File: src/rtl/pc_fetch.sv
// OTTER program counter and instruction fetch stage: registers the selected
// next PC, runs a req/ack fetch, holds the returned instruction until taken.
//
// state | meaning
// IDLE  | reset state, leaves for FETCH on the first edge after reset
// FETCH | fetch_req high, fetch_addr stable, waiting for fetch_ack
// HOLD  | ir_out holds an untaken instruction, waiting for ir_take
module pc_fetch #(
  parameter int                WIDTH    = 32,
  parameter int                INSTR_W  = 32,
  parameter logic [WIDTH-1:0]  RESET_PC = '0
) (
  input  logic               clk,
  input  logic               rst_n,
  input  logic [WIDTH-1:0]   next_pc,
  input  logic               ir_take,
  input  logic               fetch_ack,
  input  logic [INSTR_W-1:0] fetch_data,
  output logic [WIDTH-1:0]   pc_out,
  output logic               fetch_req,
  output logic [WIDTH-1:0]   fetch_addr,
  output logic               ir_valid,
  output logic [INSTR_W-1:0] ir_out,
  output logic               misalign,
  output logic [31:0]        instr_cnt
);

  typedef enum logic [1:0] {
    IDLE  = 2'd0,
    FETCH = 2'd1,
    HOLD  = 2'd2
  } state_t;

  state_t           state;
  logic [WIDTH-1:0] pc;

  assign pc_out     = pc;
  assign fetch_addr = pc;

  // fetch_req and ir_valid are registered alongside state so they track it
  // exactly; both drop immediately on the asynchronous reset.
  always_ff @(posedge clk or negedge rst_n) begin
    if (!rst_n) begin
      state     <= IDLE;
      pc        <= RESET_PC;
      fetch_req <= 1'b0;
      ir_valid  <= 1'b0;
      ir_out    <= '0;
      misalign  <= 1'b0;
      instr_cnt <= '0;
    end else begin
      case (state)
        IDLE: begin
          state     <= FETCH;
          fetch_req <= 1'b1;
        end
        FETCH: begin
          if (fetch_ack) begin
            ir_out    <= fetch_data;
            ir_valid  <= 1'b1;
            fetch_req <= 1'b0;
            state     <= HOLD;
          end
        end
        HOLD: begin
          if (ir_take) begin
            pc        <= {next_pc[WIDTH-1:2], 2'b00};
            if (next_pc[1:0] != 2'b00)
              misalign <= 1'b1;
            ir_valid  <= 1'b0;
            instr_cnt <= instr_cnt + 32'd1;
            fetch_req <= 1'b1;
            state     <= FETCH;
          end
        end
        default: begin
          state     <= IDLE;
          fetch_req <= 1'b0;
          ir_valid  <= 1'b0;
        end
      endcase
    end
  end

endmodule
File: config.mk
export PLATFORM = ihp-sg13g2
export DESIGN_NAME = pc_fetch
export DESIGN_NICKNAME = d
export VERILOG_FILES = /design/src/rtl/pc_fetch.sv
export SDC_FILE = /design/constraint.sdc
export NUM_CORES = 1
export LEC_CHECK = 0
export CAP_MARGIN = 20
export CORE_MARGIN = 20
export CORE_UTILIZATION = 43
export CTS_CLUSTER_SIZE = 5
export DETAILED_ROUTE_END_ITERATION = 16
export DONT_BUFFER_PORTS = 1
export HOLD_SLACK_MARGIN = 0.15
export MAX_ROUTING_LAYER = Metal4
export PLACE_DENSITY_LB_ADDON = 0.05
export SLEW_MARGIN = 15
export SYNTH_ARGS = -nofsm -noshare
export SYNTH_HDL_FRONTEND = slang
export SYNTH_SLANG_ARGS = --single-unit
File: constraint.sdc
create_clock -name clk -period 1.75 [get_ports clk]
set_clock_uncertainty 0.15 [all_clocks]
set_input_delay 0.175 -clock clk [delete_from_list [all_inputs] [get_ports clk]]
set_output_delay 0.175 -clock clk [all_outputs]
set_load 0.02 [all_outputs]
After elaboration in Yosys (flattened, before gate mapping)
Index checks and enable logic that the tools add are counted.
Widths: inputs -> output; s select.
{ "op_classes": {"n_addsub": 1, "bitwise_logic": 1, "muxes": 9, "eq_ne": 4, "multipliers": 0, "n_shift": 0, "n_lt_le_gt_ge": 0, "reduce_logical": 7, "n_div": 0} }
{ "op_table": {"columns": ["operator", "count"], "rows": [
  ["$add 32x1->32 const B", 1],
  ["$pmux 1 s3", 2],
  ["$pmux 2 s3", 1],
  ["$reduce_and 2->1", 3],
  ["$reduce_and 3->1", 2],
  ["$mux 1", 4],
  ["$mux 2", 2],
  ["$ne 2x2->1 const B", 2],
  ["$eq 2x1->1 const B", 1],
  ["$eq 2x2->1 const B", 1],
  ["$logic_not 2->1", 1],
  ["$reduce_bool 2->1", 1],
  ["$not 1->1", 1]
]} }
{ "word_totals": {"register_bits": 99, "rom_bits": 0, "latch_bits": 0, "elab_cells": 29, "mem_bits_rw": 0, "n_memories": 0, "out_inout_bits": 131} }

Depth between registers and ports, before layout
Gate-level depths: netlist (run 1).
{ "depth": {"word_depth": 3, "depth_mapped": 6, "depth_no_buf": 5} }

Least setup slack after synthesis (run 1)
Ideal clock, no wire load.
{ "synth_path": {"path_kind": "register to register", "from": "register instr_cnt[7]", "to": "register instr_cnt[30]", "period_less_slack_ns": 1.472, "path_stages_with_launch": 6, "path_slack_ns": 0.278, "required_time_ns": 1.475, "arrival_time_ns": 1.198, "path_cell_list": "dfrbpq_1 and3_1 nand4_1 nor4_2 nand4_1 xnor2_1"} }
{ "synth_via": {"elab_chain_cells": 1} }
{ "synth_rtl": {"columns": ["item", "line", "rtl"], "rows": [
  ["start, declared", "25", "output logic [31:0] instr_cnt"],
  ["start signal, assigned", "71", "instr_cnt <= instr_cnt + 32'd1;"],
  ["$add 32x1->32", "71", null]
]} }
Every way passes these cells.
A chain may end at the register's enable or synchronous reset.

Worst setup path in the final report (run 1)
{ "layout_path": {"from": "register state[1]", "to": "register instr_cnt[30]"} }
{ "layout_via": {"elab_chain_cells": 2} }
{ "layout_rtl": {"columns": ["item", "line", "rtl"], "rows": [
  ["start, declared", "34", "state_t state;"],
  ["start signal, assigned", "44", "state <= IDLE;"],
  ["start signal, assigned", "54", "state <= FETCH;"],
  ["start signal, assigned", "62", "state <= HOLD;"],
  ["$eq 2x2->1", "52", "case (state)"],
  ["$reduce_and 2->1 (no source line)", null, null]
]} }
Every way passes these cells.

==> results of run 1 <==
-- sequential cells by signal (all words and copies together), names as in the netlist --
name        cells
instr_cnt      32
ir_out         32
fetch_addr     30
state           2
ir_valid        1
misalign        1
-- per-stage QoR --
step	hold WS [ns]	util	cell area, sq um	worst slack (ns)	total power [mW]
finish	-0.205	0.554	8990	0.190	7.42
global route	-0.216	0.554	8990	0.0488	7.71
CTS	-0.185	0.547	8880	0.144	7.47
detailed placement	0.157	0.448	7260	0.168	6.02
global placement	0.157	0.448	7260	0.192	6.02
floorplan	0.122	-	7320	0.278	5.81
-- area by class of cell --
| cell class | instances | area (sq um) | share of cell area |
|---|---|---|---|
| Sequential cell | 98 | 4800 | 0.534 |
| Inverter | 2 | 10.9 | 0.00121 |
| Clock buffer | 17 | 392 | 0.0436 |
| Timing Repair Buffer | 113 | 1520 | 0.169 |
| Multi-Input combinational cell | 151 | 2160 | 0.241 |
| Tie cell | 4 | 29.0 | 0.00323 |
| Clock inverter | 14 | 76.2 | 0.00848 |
-- layer usage --
metal,track usage,share of wire,vias to the layer above
Metal1,-,-,1256
Metal2,0.158,0.51,1139
Metal5,-,0,-
Metal4,0.000317,0.00090,0
Metal3,0.112,0.49,9
-- power by group through the flow --
stage	clock, mW	sequential, mW	combinational, mW
final	1.28	5.15	0.990
after global routing	1.41	5.24	1.07
after CTS	1.32	5.17	0.974
after detailed placement	0	5.19	0.821
after global placement	0	5.22	0.802
after floorplan	0	4.84	0.969
-- synthesized netlist by cell type --
master,count
sg13g2_nand3b_1,2
sg13g2_buf_2,2
sg13g2_nor3_1,2
sg13g2_and3_1,5
sg13g2_xor2_1,6
sg13g2_tielo,1
sg13g2_or2_1,2
sg13g2_buf_1,41
sg13g2_nand2b_1,1
sg13g2_and4_1,2
sg13g2_mux2_1,62
sg13g2_inv_1,2
sg13g2_a21oi_1,1
sg13g2_nand3_1,13
sg13g2_nor4_2,2
sg13g2_nor2_1,1
sg13g2_nor2b_1,1
sg13g2_nand2_1,10
sg13g2_nand4_1,8
sg13g2_o21ai_1,4
sg13g2_dfrbpq_1,98
sg13g2_xnor2_1,26
sg13g2_and2_1,3
-- final timing paths --
kind | end | start | cells after the start
min | instr_cnt[11] | rst_n | 0
min reg2reg | instr_cnt[31] | instr_cnt[31] | 1
max in group asynchronous | fetch_addr[8] | rst_n | 0
max reg2reg | instr_cnt[30] | state[1] | 5
min in group clk | fetch_addr[5] | next_pc[5] | 2
max | instr_cnt[30] | state[1] | 5
-- cells in the final DEF (no fill, tap or decap), types with 3 or more instances in the layout --
cell type / instances
sg13g2_mux2_1: 62
sg13g2_nand2_1: 10
sg13g2_nand4_1: 8
sg13g2_nand3_1: 13
sg13g2_xor2_1: 6
sg13g2_buf_1: 36
sg13g2_inv_1: 16
sg13g2_dfrbpq_1: 98
sg13g2_and2_1: 3
sg13g2_buf_8: 16
sg13g2_o21ai_1: 4
sg13g2_tielo: 4
sg13g2_dlygate4sd3_1: 77
sg13g2_xnor2_1: 26
sg13g2_and3_1: 5
-- logic make-up after synthesis --
family                 Yosys count  synth area share
AO/OA/AOI/OAI                    5           0.00622
XOR/XNOR                        32            0.0636
buffers and inverters           45            0.0448
flip-flops                      98             0.658
multiplexers                    62             0.154
other                            1          0.000995
AND/OR/NAND/NOR                 52            0.0724
-- worst max-delay path: stages, from the launching register on --
cell	delay, ns
sg13g2_dfrbpq_1	0.23
sg13g2_nand3b_1	0.19
sg13g2_or2_1	0.20
sg13g2_nor4_2	0.36
sg13g2_nand4_1	0.20
sg13g2_xnor2_1	0.11
==> impl_metrics.json, run 1 <==
{
  "outcome": "finished with violations",
  "violations": "negative hold slack, max-fanout violations",
  "tcrit_tclk_final": 0.891,
  "post-dp-hpwl_microns": 10100,
  "timing.max_slew.rel_slack": 0.852,
  "wl_metal2_microns": 7370,
  "finalHoldViolCount": 98,
  "power.density_mw_per_mm2": 825,
  "reported_max_cap_violation_count": 0,
  "count_of_hold_buffers_inserted_by_post_cts_repair": 70,
  "power_frac_clock": 0.172,
  "switching_share": 0.259,
  "worst_ir_drop_vdd_mv": 6.47,
  "chipHeight_microns": 170,
  "grt_start_max_net_pins": 99,
  "place.detailed.instances": 291,
  "globalRouteTotalUtil": 0.0922,
  "worstSkewPairLatency_ns": 0.34,
  "wl_metal4_microns": 13,
  "ys_ff_latch": 98,
  "setup_viol_count_final": 0,
  "buffer_count_from_post_cts_setup_fixing": 0,
  "kind_of_start_point_of_the_critical_path": "flip-flop",
  "cts_tree": "done",
  "synth.largest_area_cell": "sg13g2_dfrbpq_1",
  "die_x_microns": 170,
  "final_layout_size_suffix_gt1_frac": 0.0476,
  "cts.htree.levels": 4,
  "via_count": 2404,
  "drtPass1Iterations": 4,
  "avgSynthCellArea_sq_um": 24.7,
  "comb_power_share": 0.133,
  "total_leakage_power_nw": 531,
  "whs_ns": -0.205,
  "fill_cells": 791,
  "timing.final.crit_period_ns": 1.56,
  "clk_transition_reported_paths_ns": 0.04,
  "ctsResizeCount": 0,
  "post_synth_num_cell_types": 23,
  "synthesis.yosys.warnings": 1,
  "setup.worst_path.end_class": "flip-flop",
  "synth-seq-area-share": 0.658,
  "post_synth_main_area_contributors": "sg13g2_dfrbpq_1 66%, sg13g2_mux2_1 15%, sg13g2_xnor2_1 5.2%, sg13g2_buf_1 4.1%, sg13g2_nand3_1 1.6%",
  "design.portCount": 199,
  "clockBufferDepth": 2,
  "cts_made_buffers": 17,
  "globalRoute.totalOverflow": 0,
  "cts_root_buf": "sg13g2_buf_4",
  "syn_area_sq_mm": 0.00730,
  "core-area_sq_mm": 0.0162,
  "num_tap_cells": 0,
  "design.final.nets": 455,
  "fin_tns_setup_ns": 0,
  "antenna_cells_inserted": 0,
  "numClockSinks": 98,
  "crit_arrival_ns": 1.63,
  "max_slew.worst_pin.slew_ns": 0.372,
  "starting_density_of_the_core": 0.450,
  "stdcell_count": 399,
  "max_freq_ghz": 0.641,
  "first_iter_violations": 85,
  "worst-endpoint-required_ns": 1.82,
  "pwr-share-seq": 0.694,
  "syn-instance-count": 295,
  "critPathMaxFanout": 8,
  "weighted_congestion_at_the_end_of_routability_driven_global_placement": 0.690,
  "area.growth.synth_to_final_pct": 23.2,
  "internal-power_mw": 5.50,
  "route.metal3.wl_microns": 7010,
  "worst_hold_path_type": "primary input to asynchronous set/reset pin",
  "final_slew_viol_count": 0,
  "wire_per_inst_microns": 36.1,
  "drv_fanout": 1,
  "number_of_global_route_vias_before_repair": 2655,
  "regToRegSetupSlack_ns": 0.19,
  "viasPerCell": 6.03,
  "drc": 0,
  "antenna_violations_before_repair": 0,
  "rsz0062_at_grt": "no",
  "final_antenna_net_count": 0,
  "numPortBuffers": 0,
  "yosys.area.top_type_share": 0.658,
  "setup.worst_path.class": "flip-flop to flip-flop",
  "floorplan_row_count": 33,
  "p_sw_mw": 1.92,
  "routed_wirelength_microns": 14400,
  "design.die.area_sq_mm": 0.0290,
  "grt_pass1_wl_microns": 20700
}
Note: power is estimated with default switching activity, not from simulation.
==> run 2: changes to the inputs <==
--- a/config.mk
+++ b/config.mk
@@ -8,6 +8,7 @@
 export CAP_MARGIN = 20
 export CORE_MARGIN = 20
 export CORE_UTILIZATION = 43
+export CTS_BUF_LIST = sg13g2_buf_8
 export CTS_CLUSTER_SIZE = 5
 export DETAILED_ROUTE_END_ITERATION = 16
 export DONT_BUFFER_PORTS = 1
==> impl_metrics.json, run 2 (synthesis results as in run 1) <==
{
  "outcome": "finished with violations",
  "violations": "negative hold slack, max-fanout violations",
  "wl_metal2_microns": 7370,
  "crit_cells": 6,
  "antenna_violations_before_repair": 0,
  "critical-path-slowest-cell": "sg13g2_dlygate4sd3_1",
  "num_tap_cells": 0,
  "whs_ns": -0.0981,
  "layer_with_the_highest_usage_after_global_routing": "Metal2",
  "grt_pass1_wl_microns": 20800,
  "number_of_global_route_vias_before_repair": 2648,
  "weighted_congestion_at_the_end_of_routability_driven_global_placement": 0.690,
  "timing.final.crit_period_ns": 1.64,
  "power.density_mw_per_mm2": 837,
  "use_metal2": 0.159,
  "ctsResizeCount": 0,
  "crit_arrival_ns": 1.60,
  "worst_hold_path_type": "primary input to asynchronous set/reset pin",
  "numPortBuffers": 0,
  "drc": 0,
  "finalHoldViolCount": 98,
  "final_slew_viol_count": 0,
  "setup.worst_path.start": "ir_take",
  "globalRouteTotalUtil": 0.0927,
  "design_area_sq_mm": 0.00885,
  "rsz0062_at_grt": "no",
  "worst_ir_drop_vdd_mv": 6.47,
  "cts_made_buffers": 17,
  "via_count": 2368,
  "total_power_mw": 7.41,
  "kind_of_start_point_of_the_critical_path": "primary input",
  "viasPerCell": 6.07,
  "floorplan_row_count": 33,
  "design.final.nets": 446,
  "reg2reg_depth": 5,
  "preCtsSetupSlack_ns": 0.168,
  "mostFrequentLayoutCell": "sg13g2_dfrbpq_1",
  "total_leakage_power_nw": 537,
  "placed_instance_area_sq_mm": 0.00726,
  "starting_density_of_the_core": 0.450,
  "path_delay_family": "simple AND/OR/NAND/NOR gates",
  "die_x_microns": 170,
  "worst-endpoint-required_ns": 1.71,
  "slowest_delay_ns": 0.37,
  "tcrit_tclk_final": 0.939,
  "final_layout_size_suffix_gt1_frac": 0.0487,
  "setup_ws_ns": 0.107,
  "final_antenna_net_count": 0,
  "drv_fanout": 1,
  "critical_path.n_buffers_inverters": 1,
  "worstPathCellList": "dlygate4sd3_1 -> nand3b_1 -> or2_1 -> nor4_2 -> nand4_1 -> xnor2_1",
  "design.portCount": 199,
  "max_slew.worst_pin.slew_ns": 0.370,
  "setup_viol_count_final": 0,
  "regToRegStartpoint": "state[1]",
  "setup.worst_path.end_class": "flip-flop",
  "critPathMaxFanout": 8,
  "final_cell_mix": "98 x sg13g2_dfrbpq_1, 68 x sg13g2_dlygate4sd3_1, 62 x sg13g2_mux2_1, 36 x sg13g2_buf_1, 26 x sg13g2_xnor2_1",
  "cts_root_buf": "sg13g2_buf_8",
  "wl_metal4_microns": 12,
  "routed_wirelength_microns": 14300,
  "setup.worst_path.class": "primary input to flip-flop",
  "first_iter_violations": 75,
  "buffer_count_from_post_cts_setup_fixing": 0,
  "cts.htree.levels": 4,
  "post-dp-hpwl_microns": 10100,
  "count_of_hold_buffers_inserted_by_post_cts_repair": 68,
  "antenna_cells_inserted": 0,
  "grt.metal3_usage": 0.112,
  "worstReg2RegEnd": "instr_cnt[30]",
  "design.die.area_sq_mm": 0.0290,
  "regToRegSetupSlack_ns": 0.20,
  "fin_util": 0.546,
  "globalRoute.totalOverflow": 0,
  "cts_tree": "done",
  "clk_transition_reported_paths_ns": 0.03,
  "route.metal3.wl_microns": 6940,
  "fin_tns_setup_ns": 0,
  "reported_max_cap_violation_count": 0,
  "numClockSinks": 98,
  "area.growth.synth_to_final_pct": 21.3,
  "timing.max_slew.rel_slack": 0.853,
  "grt_start_max_net_pins": 99,
  "worstSkewPairLatency_ns": 0.23,
  "chipHeight_microns": 170,
  "drtPass1Iterations": 4,
  "clockBufferDepth": 2,
  "endpoint": "instr_cnt[30]",
  "wire_per_inst_microns": 36.7,
  "metal4_track_demand_over_resource_in_global_routing": 0.000317,
  "max_freq_ghz": 0.609,
  "core-area_sq_mm": 0.0162
}
[run 2: cell types whose count changed in the layout (fill, tap and decap cells not counted)]
cell	before	now
sg13g2_dlygate4sd3_1	77	68
sg13g2_buf_8	16	17
sg13g2_buf_4	1	0
[run 2: area by class of cell]
class,instances,area (sq um)
Fill cell,802,7370
Sequential cell,98,4800
Multi-Input combinational cell,151,2160
Timing Repair Buffer,104,1370
Clock buffer,17,401
Clock inverter,14,76.2
Tie cell,4,29.0
Inverter,2,10.9
[run 2: stage by stage]
stage / hold WS, ns / cells
after floorplan: 0.122 / 298
after detailed placement: 0.157 / 291
after CTS: -0.0766 / 390
after global placement: 0.157 / 291
final: -0.0981 / 390
after global routing: -0.0960 / 390
[run 2: worst min-delay path by stage]
stage | start | end | cells after the start
6_report | rst_n | instr_cnt[11] | 0
5_1_grt | rst_n | instr_cnt[11] | 0
4_1_cts | rst_n | instr_cnt[11] | 0
3_5_place_dp | next_pc[7] | fetch_addr[7] | 1
3_3_place_gp | next_pc[23] | fetch_addr[23] | 1
2_1_floorplan | rst_n | fetch_addr[10] | 0
[run 2: layer usage]
metal,up-vias,share of wire
Metal2,1122,0.51
Metal5,-,0
Metal3,10,0.48
Metal1,1236,-
Metal4,0,0.00084
[run 2: power by group]
part	total, mW	internal (mW)	switching, mW
registers	5.16	4.12	1.04
logic	0.952	0.633	0.319
clock network	1.30	0.732	0.563
==> run 3: changes to the inputs <==
--- a/config.mk
+++ b/config.mk
@@ -6,12 +6,14 @@
 export NUM_CORES = 1
 export LEC_CHECK = 0
 export CAP_MARGIN = 20
+export CORE_ASPECT_RATIO = 0.8
 export CORE_MARGIN = 20
 export CORE_UTILIZATION = 43
 export CTS_BUF_LIST = sg13g2_buf_8
 export CTS_CLUSTER_SIZE = 5
 export DETAILED_ROUTE_END_ITERATION = 16
 export DONT_BUFFER_PORTS = 1
+export GPL_TIMING_DRIVEN = 0
 export HOLD_SLACK_MARGIN = 0.15
 export MAX_ROUTING_LAYER = Metal4
 export PLACE_DENSITY_LB_ADDON = 0.05
==> impl_metrics.json, run 3 (synthesis results as in run 1) <==
{
  "outcome": "finished with violations",
  "violations": "negative hold slack, max-fanout violations",
  "viasPerCell": 5.91,
  "antenna_violations_before_repair": 0,
  "critical_path.n_buffers_inverters": 1,
  "worstSkewPairLatency_ns": 0.22,
  "topRoutingLayerUsed": "Metal3",
  "finalHoldViolCount": 98,
  "timing.max_slew.rel_slack": 0.885,
  "area.growth.synth_to_final_pct": 23.4,
  "num_tap_cells": 0,
  "rsz0062_at_grt": "no",
  "slowest_delay_ns": 0.29,
  "wl_metal4_microns": 0,
  "globalRouteTotalUtil": 0.0964,
  "setup.worst_path.end_class": "flip-flop",
  "wire_per_inst_microns": 37.0,
  "die_x_microns": 186,
  "worst-endpoint-required_ns": 1.71,
  "preCtsSetupSlack_ns": -0.0224,
  "whs_ns": -0.0954,
  "numPortBuffers": 0,
  "count_of_hold_buffers_inserted_by_post_cts_repair": 68,
  "worstPathCellList": "and3_1 -> nand4_1 -> nor4_2 -> buf_8 -> nand4_1 -> xnor2_1",
  "core-area_sq_mm": 0.0165,
  "design.final.nets": 463,
  "antenna_cells_inserted": 0,
  "kind_of_start_point_of_the_critical_path": "flip-flop",
  "regToRegStartpoint": "instr_cnt[7]",
  "place.detailed.instances": 305,
  "path_delay_family": "simple AND/OR/NAND/NOR gates",
  "total_leakage_power_nw": 547,
  "crit_arrival_ns": 1.56,
  "max_freq_ghz": 0.624,
  "critical-path-slowest-cell": "sg13g2_dfrbpq_1",
  "setup_ws_ns": 0.148,
  "clockBufferDepth": 2,
  "reported_max_cap_violation_count": 0,
  "setup_viol_count_final": 0,
  "design.die.area_sq_mm": 0.0291,
  "wl_metal2_microns": 7740,
  "worst_ir_drop_vdd_mv": 5.35,
  "grt_pass1_wl_microns": 21800,
  "clk_transition_reported_paths_ns": 0.03,
  "number_of_global_route_vias_before_repair": 2713,
  "final_layout_size_suffix_gt1_frac": 0.0614,
  "fin_tns_setup_ns": 0,
  "design.portCount": 199,
  "power.density_mw_per_mm2": 838,
  "floorplan_row_count": 30,
  "setup.worst_path.class": "flip-flop to flip-flop",
  "reg2reg_depth": 6,
  "grt_start_max_net_pins": 99,
  "critPathMaxFanout": 8,
  "chipHeight_microns": 157,
  "final_slew_viol_count": 0,
  "routed_wirelength_microns": 15000,
  "timing.final.crit_period_ns": 1.60,
  "worstReg2RegEnd": "instr_cnt[30]",
  "drtPass1Iterations": 3,
  "final_cell_mix": "98 x sg13g2_dfrbpq_1, 68 x sg13g2_dlygate4sd3_1, 62 x sg13g2_mux2_1, 48 x sg13g2_buf_1, 26 x sg13g2_xnor2_1",
  "numClockSinks": 98,
  "max_slew.worst_pin.slew_ns": 0.288,
  "most_frequent_cell_on_the_critical_path": "sg13g2_nand4_1",
  "total_power_mw": 7.55,
  "route.metal3.wl_microns": 7310,
  "mostFrequentLayoutCell": "sg13g2_dfrbpq_1",
  "first_iter_violations": 73,
  "cts_tree": "done",
  "cts_made_buffers": 17,
  "stdcell_count": 407,
  "drv_fanout": 1,
  "tcrit_tclk_final": 0.916,
  "globalRoute.totalOverflow": 0,
  "drc": 0,
  "weighted_congestion_at_the_end_of_routability_driven_global_placement": 0.684,
  "final_antenna_net_count": 0,
  "cts.htree.levels": 4,
  "cts_root_buf": "sg13g2_buf_8",
  "worst_hold_path_type": "primary input to asynchronous set/reset pin",
  "regToRegSetupSlack_ns": 0.15,
  "post-dp-hpwl_microns": 10700,
  "via_count": 2405,
  "starting_density_of_the_core": 0.442
}
## run 3: changes by cell type in the layout (fill, tap and decap cells not counted), sizes merged
cell / before / now
buf: 53 / 70
## run 3: layer usage
layer / global-route usage / vias up
Metal5: - / -
Metal4: 0 / 0
Metal3: 0.116 / 0
Metal2: 0.167 / 1140
Metal1: - / 1265
## run 3: metrics by stage
| stage | util | instance area, sq um |
|---|---|---|
| after floorplan | - | 7320 |
| after global placement | 0.444 | 7320 |
| after detailed placement | 0.447 | 7370 |
| after CTS | 0.545 | 8980 |
| after global routing | 0.546 | 9010 |
| final | 0.546 | 9010 |
## run 3: final cells by class
cell class,count,area [sq um]
buffer,43,316
clock buffer,17,401
clock inverter,14,76.2
fill,813,7490
inverter,2,10.9
multi-input combinational,151,2170
sequential,98,4800
tie,4,29.0
timing repair buffer,78,1200
## run 3: how the worst max path moves through the flow
stage	from	to	slack (ns)	depth (start not counted)
after floorplan	instr_cnt[7]	instr_cnt[30]	0.28	5
after global placement	instr_cnt[7]	instr_cnt[30]	0.005	5
after detailed placement	instr_cnt[6]	instr_cnt[30]	-0.02	7
after CTS	state[0]	instr_cnt[15]	0.001	6
after global routing	instr_cnt[6]	instr_cnt[30]	0.05	8
final	instr_cnt[7]	instr_cnt[30]	0.15	6
## run 3: what timing repair did
action | 4_1_cts | 5_1_grt
gates resized for setup | 0 | 2
setup buffers | 1 | 2
pin swaps | 1 | 1
hold endpoints to repair | 166 | 98
endpoints found under the setup margin | 2 | 14
## run 3: report_power, final
part | internal [mW] | switching, mW | total, mW
Sequential | 4.12 | 0.890 | 5.01
Clock | 0.732 | 0.567 | 1.30
Combinational | 0.715 | 0.528 | 1.24
Total | 5.57 | 1.98 | 7.55
